**src/rtl/cpu_pkg.sv**
```systemverilog
// Shared definitions for the control unit: opcodes, FSM states, function-unit
// and shifter codes, flag positions and instruction field positions.
package cpu_pkg;

  typedef enum logic [3:0] {
    OP_NOP = 4'h0,
    OP_MOV = 4'h1,
    OP_ADD = 4'h2,
    OP_SUB = 4'h3,
    OP_AND = 4'h4,
    OP_OR  = 4'h5,
    OP_XOR = 4'h6,
    OP_NOT = 4'h7,
    OP_ADI = 4'h8,
    OP_LD  = 4'h9,
    OP_ST  = 4'hA,
    OP_SHL = 4'hB,
    OP_SHR = 4'hC,
    OP_BRZ = 4'hD,
    OP_JMP = 4'hE,
    OP_HLT = 4'hF
  } opcode_t;

  typedef enum logic [1:0] {
    FETCH   = 2'd0,
    DECODE  = 2'd1,
    EXECUTE = 2'd2,
    HALT    = 2'd3
  } state_t;

  localparam logic [3:0] G_PASS_A = 4'b0000;
  localparam logic [3:0] G_ADD    = 4'b0010;
  localparam logic [3:0] G_SUB    = 4'b0101;
  localparam logic [3:0] G_AND    = 4'b1000;
  localparam logic [3:0] G_OR     = 4'b1010;
  localparam logic [3:0] G_XOR    = 4'b1100;
  localparam logic [3:0] G_NOT    = 4'b1110;

  localparam logic [1:0] H_PASS = 2'b00;
  localparam logic [1:0] H_SHR  = 2'b01;
  localparam logic [1:0] H_SHL  = 2'b10;

  localparam int FLAG_V = 3;
  localparam int FLAG_C = 2;
  localparam int FLAG_N = 1;
  localparam int FLAG_Z = 0;

  localparam int OP_MSB  = 15;
  localparam int OP_LSB  = 12;
  localparam int DR_MSB  = 11;
  localparam int DR_LSB  = 10;
  localparam int SA_MSB  = 9;
  localparam int SA_LSB  = 8;
  localparam int SB_MSB  = 7;
  localparam int SB_LSB  = 6;
  localparam int TGT_MSB = 7;
  localparam int TGT_LSB = 0;

  function automatic logic [3:0] onehot4(input logic [1:0] idx);
    return 4'b0001 << idx;
  endfunction

endpackage

```
**src/rtl/decodificador_instr.sv**
```systemverilog
// Combinational instruction decoder: IR to datapath control-word fields plus
// the qualifiers the sequencer uses to gate strobes, flags and branches.
module decodificador_instr
  import cpu_pkg::*;
#(
  parameter int m = 4
) (
  input  logic [15:0]  ir,
  output logic [1:0]   sel_a,
  output logic [1:0]   sel_b,
  output logic [1:0]   sel_d,
  output logic [1:0]   sel_h,
  output logic [3:0]   sel_g,
  output logic         sel_mb,
  output logic         sel_md,
  output logic         sel_mf,
  output logic [m-1:0] constant,
  output logic [7:0]   target,
  output logic         writes_reg,
  output logic         writes_mem,
  output logic         updates_flags,
  output logic         is_brz,
  output logic         is_jmp,
  output logic         is_hlt
);

  opcode_t    op;
  logic [1:0] dr, sa, sb;

  assign op       = opcode_t'(ir[OP_MSB:OP_LSB]);
  assign dr       = ir[DR_MSB:DR_LSB];
  assign sa       = ir[SA_MSB:SA_LSB];
  assign sb       = ir[SB_MSB:SB_LSB];
  assign constant = ir[m-1:0];
  assign target   = ir[TGT_MSB:TGT_LSB];

  always_comb begin
    sel_a         = '0;
    sel_b         = '0;
    sel_d         = '0;
    sel_h         = H_PASS;
    sel_g         = G_PASS_A;
    sel_mb        = 1'b0;
    sel_md        = 1'b0;
    sel_mf        = 1'b0;
    writes_reg    = 1'b0;
    writes_mem    = 1'b0;
    updates_flags = 1'b0;
    is_brz        = 1'b0;
    is_jmp        = 1'b0;
    is_hlt        = 1'b0;
    unique case (op)
      OP_NOP: ;
      OP_MOV: begin
        sel_a = sa; sel_d = dr; sel_g = G_PASS_A;
        writes_reg = 1'b1; updates_flags = 1'b1;
      end
      OP_ADD, OP_SUB, OP_AND, OP_OR, OP_XOR: begin
        sel_a = sa; sel_b = sb; sel_d = dr;
        writes_reg = 1'b1; updates_flags = 1'b1;
        unique case (op)
          OP_ADD:  sel_g = G_ADD;
          OP_SUB:  sel_g = G_SUB;
          OP_AND:  sel_g = G_AND;
          OP_OR:   sel_g = G_OR;
          default: sel_g = G_XOR;
        endcase
      end
      OP_NOT: begin
        sel_a = sa; sel_d = dr; sel_g = G_NOT;
        writes_reg = 1'b1; updates_flags = 1'b1;
      end
      OP_ADI: begin
        sel_a = sa; sel_d = dr; sel_g = G_ADD; sel_mb = 1'b1;
        writes_reg = 1'b1; updates_flags = 1'b1;
      end
      OP_LD: begin
        sel_a = sa; sel_d = dr; sel_md = 1'b1;
        writes_reg = 1'b1;
      end
      OP_ST: begin
        sel_a = sa; sel_b = sb;
        writes_mem = 1'b1;
      end
      OP_SHL, OP_SHR: begin
        sel_b = sb; sel_d = dr; sel_mf = 1'b1;
        sel_h = (op == OP_SHL) ? H_SHL : H_SHR;
        writes_reg = 1'b1; updates_flags = 1'b1;
      end
      OP_BRZ: is_brz = 1'b1;
      OP_JMP: is_jmp = 1'b1;
      OP_HLT: is_hlt = 1'b1;
      default: ;
    endcase
  end

endmodule

```
**src/rtl/unidad_control.sv**
```systemverilog
// Multi-cycle control unit: FETCH/DECODE/EXECUTE sequencer with PC, IR and a
// latched flag register, driving the Procesador datapath control word.
module unidad_control
  import cpu_pkg::*;
#(
  parameter int m    = 4,
  parameter int PC_W = 8
) (
  input  logic            clk,
  input  logic            rst_n,
  output logic [PC_W-1:0] instr_addr,
  input  logic [15:0]     instr_data,
  input  logic [3:0]      Banderas,
  output logic [1:0]      Select_A,
  output logic [1:0]      Select_B,
  output logic [1:0]      Select_D,
  output logic [1:0]      Select_H,
  output logic [m-1:0]    Constant_in,
  output logic [3:0]      Select_G,
  output logic            Select_MB,
  output logic            Select_MD,
  output logic            Select_MF,
  output logic [3:0]      Enable_load,
  output logic            mem_we,
  output logic            halted
);

  state_t          state;
  logic [PC_W-1:0] pc_q;
  logic [15:0]     ir_q;
  logic [3:0]      flags_q;

  logic [7:0] target;
  logic       writes_reg, writes_mem, updates_flags;
  logic       is_brz, is_jmp, is_hlt;
  logic       in_execute;
  logic       take_branch;

  decodificador_instr #(.m(m)) u_dec (
    .ir            (ir_q),
    .sel_a         (Select_A),
    .sel_b         (Select_B),
    .sel_d         (Select_D),
    .sel_h         (Select_H),
    .sel_g         (Select_G),
    .sel_mb        (Select_MB),
    .sel_md        (Select_MD),
    .sel_mf        (Select_MF),
    .constant      (Constant_in),
    .target        (target),
    .writes_reg    (writes_reg),
    .writes_mem    (writes_mem),
    .updates_flags (updates_flags),
    .is_brz        (is_brz),
    .is_jmp        (is_jmp),
    .is_hlt        (is_hlt)
  );

  assign in_execute  = (state == EXECUTE);
  assign take_branch = is_jmp || (is_brz && flags_q[FLAG_Z]);

  always_ff @(posedge clk or negedge rst_n) begin
    if (!rst_n) begin
      state   <= FETCH;
      pc_q    <= '0;
      ir_q    <= '0;
      flags_q <= '0;
    end else begin
      unique case (state)
        FETCH: begin
          ir_q  <= instr_data;
          pc_q  <= pc_q + 1'b1;
          state <= DECODE;
        end
        DECODE: begin
          state <= is_hlt ? HALT : EXECUTE;
        end
        EXECUTE: begin
          if (updates_flags) flags_q <= Banderas;
          // Target is 8 bits wide; the cast truncates or zero-extends to PC_W.
          if (take_branch) pc_q <= PC_W'(target);
          state <= FETCH;
        end
        HALT: state <= HALT;
        default: state <= FETCH;
      endcase
    end
  end

  // Strobes derive from the async-reset state, so they drop as soon as reset asserts.
  assign Enable_load = (in_execute && writes_reg) ? onehot4(Select_D) : 4'b0000;
  assign mem_we      = in_execute && writes_mem;
  assign halted      = (state == HALT);
  assign instr_addr  = pc_q;

  // V, C and N are latched for completeness but no instruction consumes them yet.
  logic flags_unused;
  assign flags_unused = ^{flags_q[FLAG_V], flags_q[FLAG_C], flags_q[FLAG_N]};

endmodule

```
**config.mk**
```make
export PLATFORM = ihp-sg13g2
export DESIGN_NAME = unidad_control
export DESIGN_NICKNAME = d
export VERILOG_FILES = /design/src/rtl/cpu_pkg.sv /design/src/rtl/decodificador_instr.sv /design/src/rtl/unidad_control.sv
export SDC_FILE = /design/constraint.sdc
export NUM_CORES = 1
export LEC_CHECK = 0
export ABC_AREA = 0
export BUFFER_PORTS_ARGS = -buffer_cell sg13g2_buf_2
export CORE_ASPECT_RATIO = 1.1
export CORE_UTILIZATION = 52
export DETAILED_ROUTE_END_ITERATION = 7
export PLACE_DENSITY = 0.81
export SLEW_MARGIN = 20
export SYNTH_ARGS = -nofsm -noshare
export SYNTH_HDL_FRONTEND = slang
export SYNTH_HIERARCHICAL = 1
export SYNTH_SLANG_ARGS = --single-unit
```
**constraint.sdc**
```tcl
create_clock -name clk -period 1.5 [get_ports clk]
set_clock_uncertainty 0.05 [all_clocks]
set_input_delay 0.3 -clock clk [delete_from_list [all_inputs] [get_ports clk]]
set_output_delay 0.3 -clock clk [all_outputs]
set_load 0.05 [all_outputs]
```
=== Word-level counts from Yosys, hierarchy flattened ===
Cells that the tools add are included.

* ROM bits: 0
* Flip-flop bits (word level): 27
* Output and inout bits: 33
* Bits in latches: 0
* Memories kept: 0
* Memory bits (writable): 0
* Bits of input ports: 22

* Reduce and logical (&&, ||, !) cells: 14
* Equality and inequality tests: 19
* $lt $le $gt $ge: 0
* Shift operators: 1
* Multiplexer cells: 21
* Bitwise gates (word level): 0
* $mul: 0
* $add $sub $neg: 1
* Divide/modulo/power cells: 0

{| class="wikitable"
|+ Operators by type and width
! kind !! number
|-
| $eq A4 B4 Y1 const B || 8
|-
| $reduce_or A10 Y1 || 2
|-
| $eq A4 B3 Y1 const B || 4
|-
| $pmux W4 S4 || 1
|-
| $pmux W8 S2 || 1
|-
| $pmux W4 S3 || 1
|-
| $reduce_or A11 Y1 || 1
|-
| $mux W1 || 10
|-
| $mux W2 || 5
|-
| $add A8 B1 Y8 const B || 1
|-
| $eq A4 B2 Y1 const B || 2
|-
| $mux W8 || 1
|-
| $pmux W2 S4 || 1
|-
| $reduce_or A8 Y1 || 1
|-
| $reduce_or A5 Y1 || 1
|-
| $eq A2 B2 Y1 const B || 2
|-
| $eq A4 B1 Y1 const B || 1
|-
| $mux W4 || 1
|-
| $reduce_and A2 Y1 || 2
|-
| $shl A1 B2 Y4 const A || 1
|-
| $logic_and A1 B1 Y1 || 3
|-
| $eq A2 B1 Y1 const B || 1
|-
| $logic_not A2 Y1 || 1
|-
| $ne A2 B1 Y1 const B || 1
|-
| other kinds (3) || 3
|}

=== Longest topological paths before layout ===
Gate-level depths: netlist of the first run.

* Word-level depth: 6
* Mapped depth: 9
* Depth with buffers taken out: 7

=== By module ===
The synthesis of the first run kept the hierarchy.

{| class="wikitable"
|+ Modules (own cells, without submodules)
! module !! cells each !! area an instance (um2) !! sequential area each (um2) !! times used
|-
| unidad_control || 114 || 2291.5 || 1322.7 || 1
|-
| decodificador_instr || 59 || 600.5 || 0.0 || 1
|}

=== Worst setup path after synthesis of the first run ===
No wires, ideal clock.

* Path type: reg-to-output
* Start point: register ir_q[12]
* End point: output port Enable_load[1]
* Setup slack: -0.240 ns
* Stages on the path, launching flop included: 6
* Data arrival time: 1.390 ns
* Path buffers: 0
* Cells stage by stage: dfrbpq_1 > mux2_2 > a21oi_2 > and2_1 > inv_1 > nor3_1

* Cells in the longest elaborated chain, start to end: 5
* Elaborated cells on any way between the ends: 17
* Classes of those cells: eq/ne (11); shift (1); mux (3); reduce/logical (2)

{| class="wikitable"
|+ Ends and longest elaborated chain
! what !! line !! RTL
|-
| start, declared || unidad_control.sv:30 || <nowiki>logic [15:0] ir_q;</nowiki>
|-
| start signal, assigned || unidad_control.sv:71 || <nowiki>ir_q <= instr_data;</nowiki>
|-
| $eq A4 B4 Y1, or another cell as far along || decodificador_instr.sv:52 || <nowiki>unique case (op)</nowiki>
|-
| $reduce_or A11 Y1 (no line) * || -- ||
|-
| $mux W1 * || decodificador_instr.sv:52 ||
|-
| via writes_reg || unidad_control.sv:34 || <nowiki>logic writes_reg, writes_mem, updates_flags;</nowiki>
|-
| $logic_and A1 B1 Y1 * || unidad_control.sv:91 || <nowiki>assign Enable_load = (in_execute && writes_reg) ? onehot4(Select_D) : 4'b0000;</nowiki>
|-
| $mux W4 * || unidad_control.sv:91 ||
|-
| end, declared || unidad_control.sv:23 || <nowiki>output logic [3:0] Enable_load,</nowiki>
|}

The timed path passes the listed nets; every way through them passes the cells marked *.

=== Final worst setup path of the first run ===
Same ends and word-level chain as after synthesis.

==> flow_metrics.tcl, run 1 <==
set metrics [dict create \
    p_clk_share_pct 6.4 \
    finalCriticalPeriod_ns 1.528 \
    post_dp_cell_area_um2 3242 \
    power_frac_seq_pct 39.5 \
    overflow 0 \
    startpoint_type "flop" \
    holdWs_ns 0.2449 \
    wl_metal4_um 222 \
    endpoint_kind "output port" \
    synth_cell_type_count 27 \
    worstSetupPathType "reg2out" \
    ant_nets 0 \
    nets 258 \
    routed-via-count 1366 \
    finalCritPeriodShare_pct 101.8 \
    coreArea_um2 5334 \
    setup_violations 2 \
    dp_slack_ns 0.1395 \
    syn-num-nets 195 \
    p_per_area_nw_per_um2 1204 \
    synth_ff_type "dfrbpq_1" \
    dp_cells 217 \
    htree_num_levels 2 \
    rows 20 \
    syn_area_per_cell_um2 16.72 \
    drv_fanout 0 \
    grt_max_degree 9 \
    comb_power_share_pct 54.1 \
    sw_frac_of_total_pct 41.13 \
    start_util_pct 54.22 \
    drt_first_pass_iters 4 \
    drtIter0Drc 68 \
    drcViolationCount 0 \
    max_cap_viol_count 0 \
    ios 55 \
    failed_checks "negative setup slack" \
    peakVddDrop_v 0.01425 \
    power_leakage_nw 134.4 \
    yosys_warnings 4 \
    io_buffer_count 51 \
    cp_slowest_cell "dfrbpq_2" \
    status "complete, but fails checks" \
    p_switching_w 0.001740 \
    cp_cell_sequence "mux2_2 -> a21oi_2 -> buf_1 -> and2_2 -> inv_4 -> nor3_2 -> buf_8" \
    hpwl_mm 4.220 \
    cts_sinks 27 \
    ff2ff_path_depth 7 \
    slew_viol_final 0 \
    stdcell_count 235 \
    final_area_um2 3514 \
    num_tap_cells 0 \
    wl_per_cell_um 23.86 \
    antenna_found_initial 0 \
    syn_area_um2 2892 \
    drive_above_1_share_pct 32.77 \
    cts_tree "done" \
    ys_seq_area_share_pct 45.74 \
    cts-root-buf "buf_4" \
    diodes 0 \
    area_growth_pct 21.52 \
    rsz0062_at_grt "yes" \
    place.gp.congestion 0.5353 \
    drt_wl_total_mm 5.607 \
    power_w 0.004230 \
    clkTransAtPathRegs_ns 0.05 \
    p_int_w 0.002490 \
    die_x_um 106.1 \
    rr_startpoint "ir_q[12]" \
    wl_metal2_mm 3.039 \
    clk_latency_ns 0.19 \
    grt_pass1_vias 1417 \
    min-delay-start "instr_data[10]" \
    ys_ff_latch 27 \
    hold_path.class "in2reg" \
    vias_per_cell 5.813 \
    syn-instance-count 173 \
    numCtsBuffers 5 \
    dieArea_um2 12010 \
    wl_metal3_mm 2.345 \
    cp.arrival_ns 1.18 \
    max_slew.worst_pin.slew_ns 0.2576 \
    die_h_um 113.2 \
    slowest_delay_ns 0.20 \
    hold_viol_final 0 \
    max_freq_ghz 0.6546 \
    crit_start "ir_q[12]" \
    cp_max_fo 4 \
    holdPathStages 2 \
    fin_ws_ns -0.02766 \
    cts_buffer_depth 2 \
    max_slew_margin_pct 89.73 \
    critPathRequiredTime_ns 1.15 \
    grt_use_total_pct 6.588 \
    grt_pass1_wl_mm 8.798 \
]
[cells in the mapped netlist, drive strengths merged (2+ instances only)]
| cell type | n | area share [%] |
|---|---|---|
| dfrbpq | 27 | 46 |
| and2 | 6 | 1.9 |
| buf | 21 | 8.2 |
| a21o | 7 | 3.1 |
| nor2b | 8 | 2.6 |
| inv | 8 | 1.5 |
| nand3 | 4 | 1.3 |
| nand3b | 4 | 1.8 |
| mux2 | 18 | 11 |
| nand2 | 11 | 2.8 |
| a21oi | 15 | 4.9 |
| nor2 | 13 | 3.3 |
| o21ai | 11 | 3.5 |
| a22oi | 4 | 1.5 |
| nor3 | 8 | 2.8 |
| and4 | 2 | 1.0 |
| nand2b | 3 | 1.3 |
[power groups by stage]
stage | Clock [W] | Combinational, W | Sequential (W)
floorplan | 0 | 0.00163 | 0.00176
global placement | 0 | 0.00207 | 0.00167
detailed placement | 0 | 0.00209 | 0.00168
CTS | 0.000277 | 0.00217 | 0.00167
global route | 0.000301 | 0.00245 | 0.00172
finish | 0.000270 | 0.00229 | 0.00167
[cell families (layout without fill, tap and decap cells)]
logic type / Yosys count / count (layout) / share of synthesized area [%]
simple gates: 61 / 61 / 19.76
compound gates: 38 / 38 / 13.42
buf+inv: 29 / 91 / 9.724
flops: 27 / 27 / 45.74
mux: 18 / 18 / 11.36
[critical path: cells and delay by family (launching register included)]
kind | cells | cell delay [ns]
compound gates | 1 | 0.09
flops | 1 | 0.20
mux | 1 | 0.18
buf+inv | 3 | 0.26
simple gates | 2 | 0.26
[metrics by stage]
step,util (%),setup TNS [ns]
2_1_floorplan,-,-0.2150
3_3_place_gp,60.78,0
3_5_place_dp,60.78,0
4_1_cts,63.81,-0.04068
5_1_grt,65.88,-0.3711
6_report,65.88,-0.05160
[flip-flops by register name (all words and copies together) (netlist names)]
name        cells
ir_q           16
instr_addr      8
state           2
flags_q         1
[layout by cell type, fill, tap and decap left out, drive strengths merged]
cell,instances
a21o,7
a21oi,15
a221oi,1
a22oi,4
and2,6
and4,2
buf,82
dfrbpq,27
inv,9
mux2,18
nand2,11
nand2b,3
nand3,4
nand3b,4
nand4,1
nor2,13
nor2b,8
nor3,8
nor4,1
o21ai,11
[per-layer routing]
layer,GRT usage [%],share of wire (%),vias up
Metal1,-,-,732
Metal2,17.09,54,589
Metal3,9.920,42,45
Metal4,0.2453,4.0,0
Metal5,0,0,-
[layout make-up]
cell class	count	area [um^2]
Fill cell	280	1820
Sequential cell	27	1328
Multi-Input combinational cell	117	1317
Timing Repair Buffer	77	742.1
Clock buffer	5	72.58
Inverter	8	48.99
Clock inverter	1	5.443
[final timing paths]
check                                      end  slack [ns]
worst max-delay path            Enable_load[1]       -0.03
worst max register to register   instr_addr[7]        0.26
max in group asynchronous              ir_q[8]        0.84
worst min register to register        state[1]        0.24
min in group asynchronous              ir_q[3]        0.27
worst min-delay path                  ir_q[10]        0.24
[what timing repair did]
item / in CTS / in global routing
pin swaps: 4 / 8
setup endpoints to repair: 6 / 9
endpoints found under the hold margin: 0 / 0
hold buffers: 0 / 0
setup buffers: 0 / 12
resized for setup: 17 / 6
No activity file was read; power rests on OpenSTA's default activity.
==> run 2: changes to the inputs <==
--- a/config.mk
+++ b/config.mk
@@ -7,7 +7,7 @@
 export LEC_CHECK = 0
 export ABC_AREA = 0
 export BUFFER_PORTS_ARGS = -buffer_cell sg13g2_buf_2
-export CORE_ASPECT_RATIO = 1.1
+export CORE_ASPECT_RATIO = 1.4
 export CORE_UTILIZATION = 52
 export DETAILED_ROUTE_END_ITERATION = 7
 export PLACE_DENSITY = 0.81
==> run 2 against run 1 <==
The run now ends clean; worst hold slack better by 0.00092 ns; sequential share of layout area is 0.43 points higher; cell area is 0.98% lower; clock power hardly changed; wire length is 6.0% higher; die area is 0.57% higher; combinational power hardly changed; critical path depth is 1 lower; global-route usage is 0.55 points higher; non-clock buffer count is 3 lower; sequential power hardly changed; largest power group unchanged; highest routed layer unchanged.
==> flow_metrics.tcl, run 2 (same netlist as run 1, synthesis figures left out) <==
set metrics [dict create \
    hold_viol_final 0 \
    hpwl_mm 4.824 \
    drt_wl_total_mm 5.944 \
    comb_power_share_pct 53.9 \
    crit_start "ir_q[12]" \
    grt_max_degree 9 \
    coreArea_um2 5189 \
    p_clk_share_pct 6.4 \
    regMostFlops "ir_q" \
    final_cell_mix "51 x buf_2, 23 x dfrbpq_1, 18 x buf_1" \
    clkTransAtPathRegs_ns 0.05 \
    drive_above_1_share_pct 34.05 \
    grt_pass1_wl_mm 9.432 \
    grt_use_total_pct 7.140 \
    rr_startpoint "ir_q[13]" \
    drcViolationCount 0 \
    p_per_area_nw_per_um2 1218 \
    worstSetupPathType "reg2out" \
    critPathRequiredTime_ns 1.15 \
    sw_frac_of_total_pct 41.64 \
    max_slew_margin_pct 90.55 \
    cp_max_fo 4 \
    numCtsBuffers 5 \
    diodes 0 \
    die_h_um 123.2 \
    max_slew.worst_pin.slew_ns 0.2369 \
    area_growth_pct 20.33 \
    antenna_found_initial 0 \
    cts_tree "done" \
    max_cap_viol_count 0 \
    power_frac_seq_pct 39.7 \
    drtIter0Drc 104 \
    cp_slowest_cell "dfrbpq_2" \
    holdWs_ns 0.2459 \
    hold_path.class "in2reg" \
    setup_violations 0 \
    endpoint_kind "output port" \
    final_area_um2 3480 \
    overflow 0 \
    routed-via-count 1392 \
    status "finished clean" \
    clk_latency_ns 0.19 \
    nets 255 \
    cp.arrival_ns 1.14 \
    drv_fanout 0 \
    ff2ff_path_depth 8 \
    slowest_delay_ns 0.21 \
    start_util_pct 55.73 \
    holdPathStages 2 \
    cts_buffer_depth 2 \
    max_freq_ghz 0.6691 \
    cts-root-buf "buf_4" \
    drt_first_pass_iters 4 \
    num_tap_cells 0 \
    ant_nets 0 \
    grt_pass1_vias 1364 \
    wl_per_cell_um 25.62 \
    final_common_cell "buf_2" \
    io_buffer_count 51 \
    min-delay-start "instr_data[2]" \
    cts_sinks 27 \
    startpoint_type "flop" \
    rows 22 \
    reg2reg_to "instr_addr[5]" \
    final_core_utilization_pct 67.06 \
    finalCritPeriodShare_pct 99.64 \
    die_x_um 98.03 \
    place.gp.congestion 0.5266 \
    finalCriticalPeriod_ns 1.495 \
    rsz0062_at_grt "yes" \
    vias_per_cell 6.000 \
    largest_register_ffs 16 \
    power_leakage_nw 128.5 \
    min_to "ir_q[2]" \
    regToRegSetupSlack_ns 0.19 \
    p_switching_w 0.001765 \
    cp_cell_sequence "mux2_2 -> a21oi_2 -> and2_1 -> nand3_1 -> nor2_2 -> buf_8" \
    htree_num_levels 2 \
    dieArea_um2 12080 \
    p_int_w 0.002474 \
    peakVddDrop_v 0.008693 \
    post_dp_cell_area_um2 3264 \
    cts_hold_buf 0 \
    ios 55 \
    slew_viol_final 0 \
]
-- run 2: routing by layer --
layer | wire length, um | up-vias | global-route usage, %
Metal4 | 269 | 0 | 0.3132
Metal5 | 0 | - | 0
Metal2 | 3430 | 626 | 20.87
Metal1 | - | 728 | -
Metal3 | 2244 | 38 | 8.728
-- run 2: how the worst max path moves through the flow --
stage	to	slack (ns)	depth (start not counted)
4_1_cts	Enable_load[2]	-0.01	6
3_3_place_gp	Enable_load[1]	0.15	6
6_report	Enable_load[3]	0.005	6
5_1_grt	Enable_load[3]	-0.08	6
3_5_place_dp	Enable_load[1]	0.12	6
2_1_floorplan	Enable_load[1]	-0.08	5
-- run 2: timing repair --
| item | in CTS | in global routing |
|---|---|---|
| hold endpoints to repair | 0 | 0 |
| resized for setup | 9 | 12 |
| endpoints found under the setup margin | 5 | 11 |
| pin swaps | 6 | 6 |
| setup buffers | 2 | 4 |
-- run 2: worst max-delay path, delay by kind of cell (launching register included) --
| family | cells | cell delay, ns |
|---|---|---|
| buffers and inverters | 1 | 0.11 |
| AOI/OAI and AO/OA | 1 | 0.10 |
| DFF | 1 | 0.21 |
| and+or+nand+nor | 3 | 0.36 |
| muxes | 1 | 0.18 |
-- run 2: cell type report --
cell class / instances / area [um^2]
inverters: 8 / 45.36
multi-input cells: 117 / 1315
fillers: 263 / 1709
clock buffers: 5 / 72.58
repair buffers: 74 / 711.2
flip-flops and latches: 27 / 1330
clock inverters: 1 / 5.443
-- run 2: power by group through the flow --
stage / combinational (W) / sequential (W) / clock (W)
2_1_floorplan: 0.00163 / 0.00176 / 0
3_3_place_gp: 0.00208 / 0.00166 / 0
3_5_place_dp: 0.00214 / 0.00169 / 0
4_1_cts: 0.00218 / 0.00168 / 0.000280
5_1_grt: 0.00246 / 0.00173 / 0.000312
6_report: 0.00229 / 0.00168 / 0.000272
-- run 2: per-stage QoR --
stage | total power, W | instances | worst slack [ns] | TNS (ns)
3_3_place_gp | 0.003743 | 220 | 0.1533 | 0
4_1_cts | 0.004143 | 228 | -0.01050 | -0.01236
5_1_grt | 0.004497 | 232 | -0.07523 | -0.2683
6_report | 0.004239 | 232 | 0.005388 | 0
2_1_floorplan | 0.003390 | 173 | -0.07780 | -0.2150
3_5_place_dp | 0.003823 | 220 | 0.1203 | 0
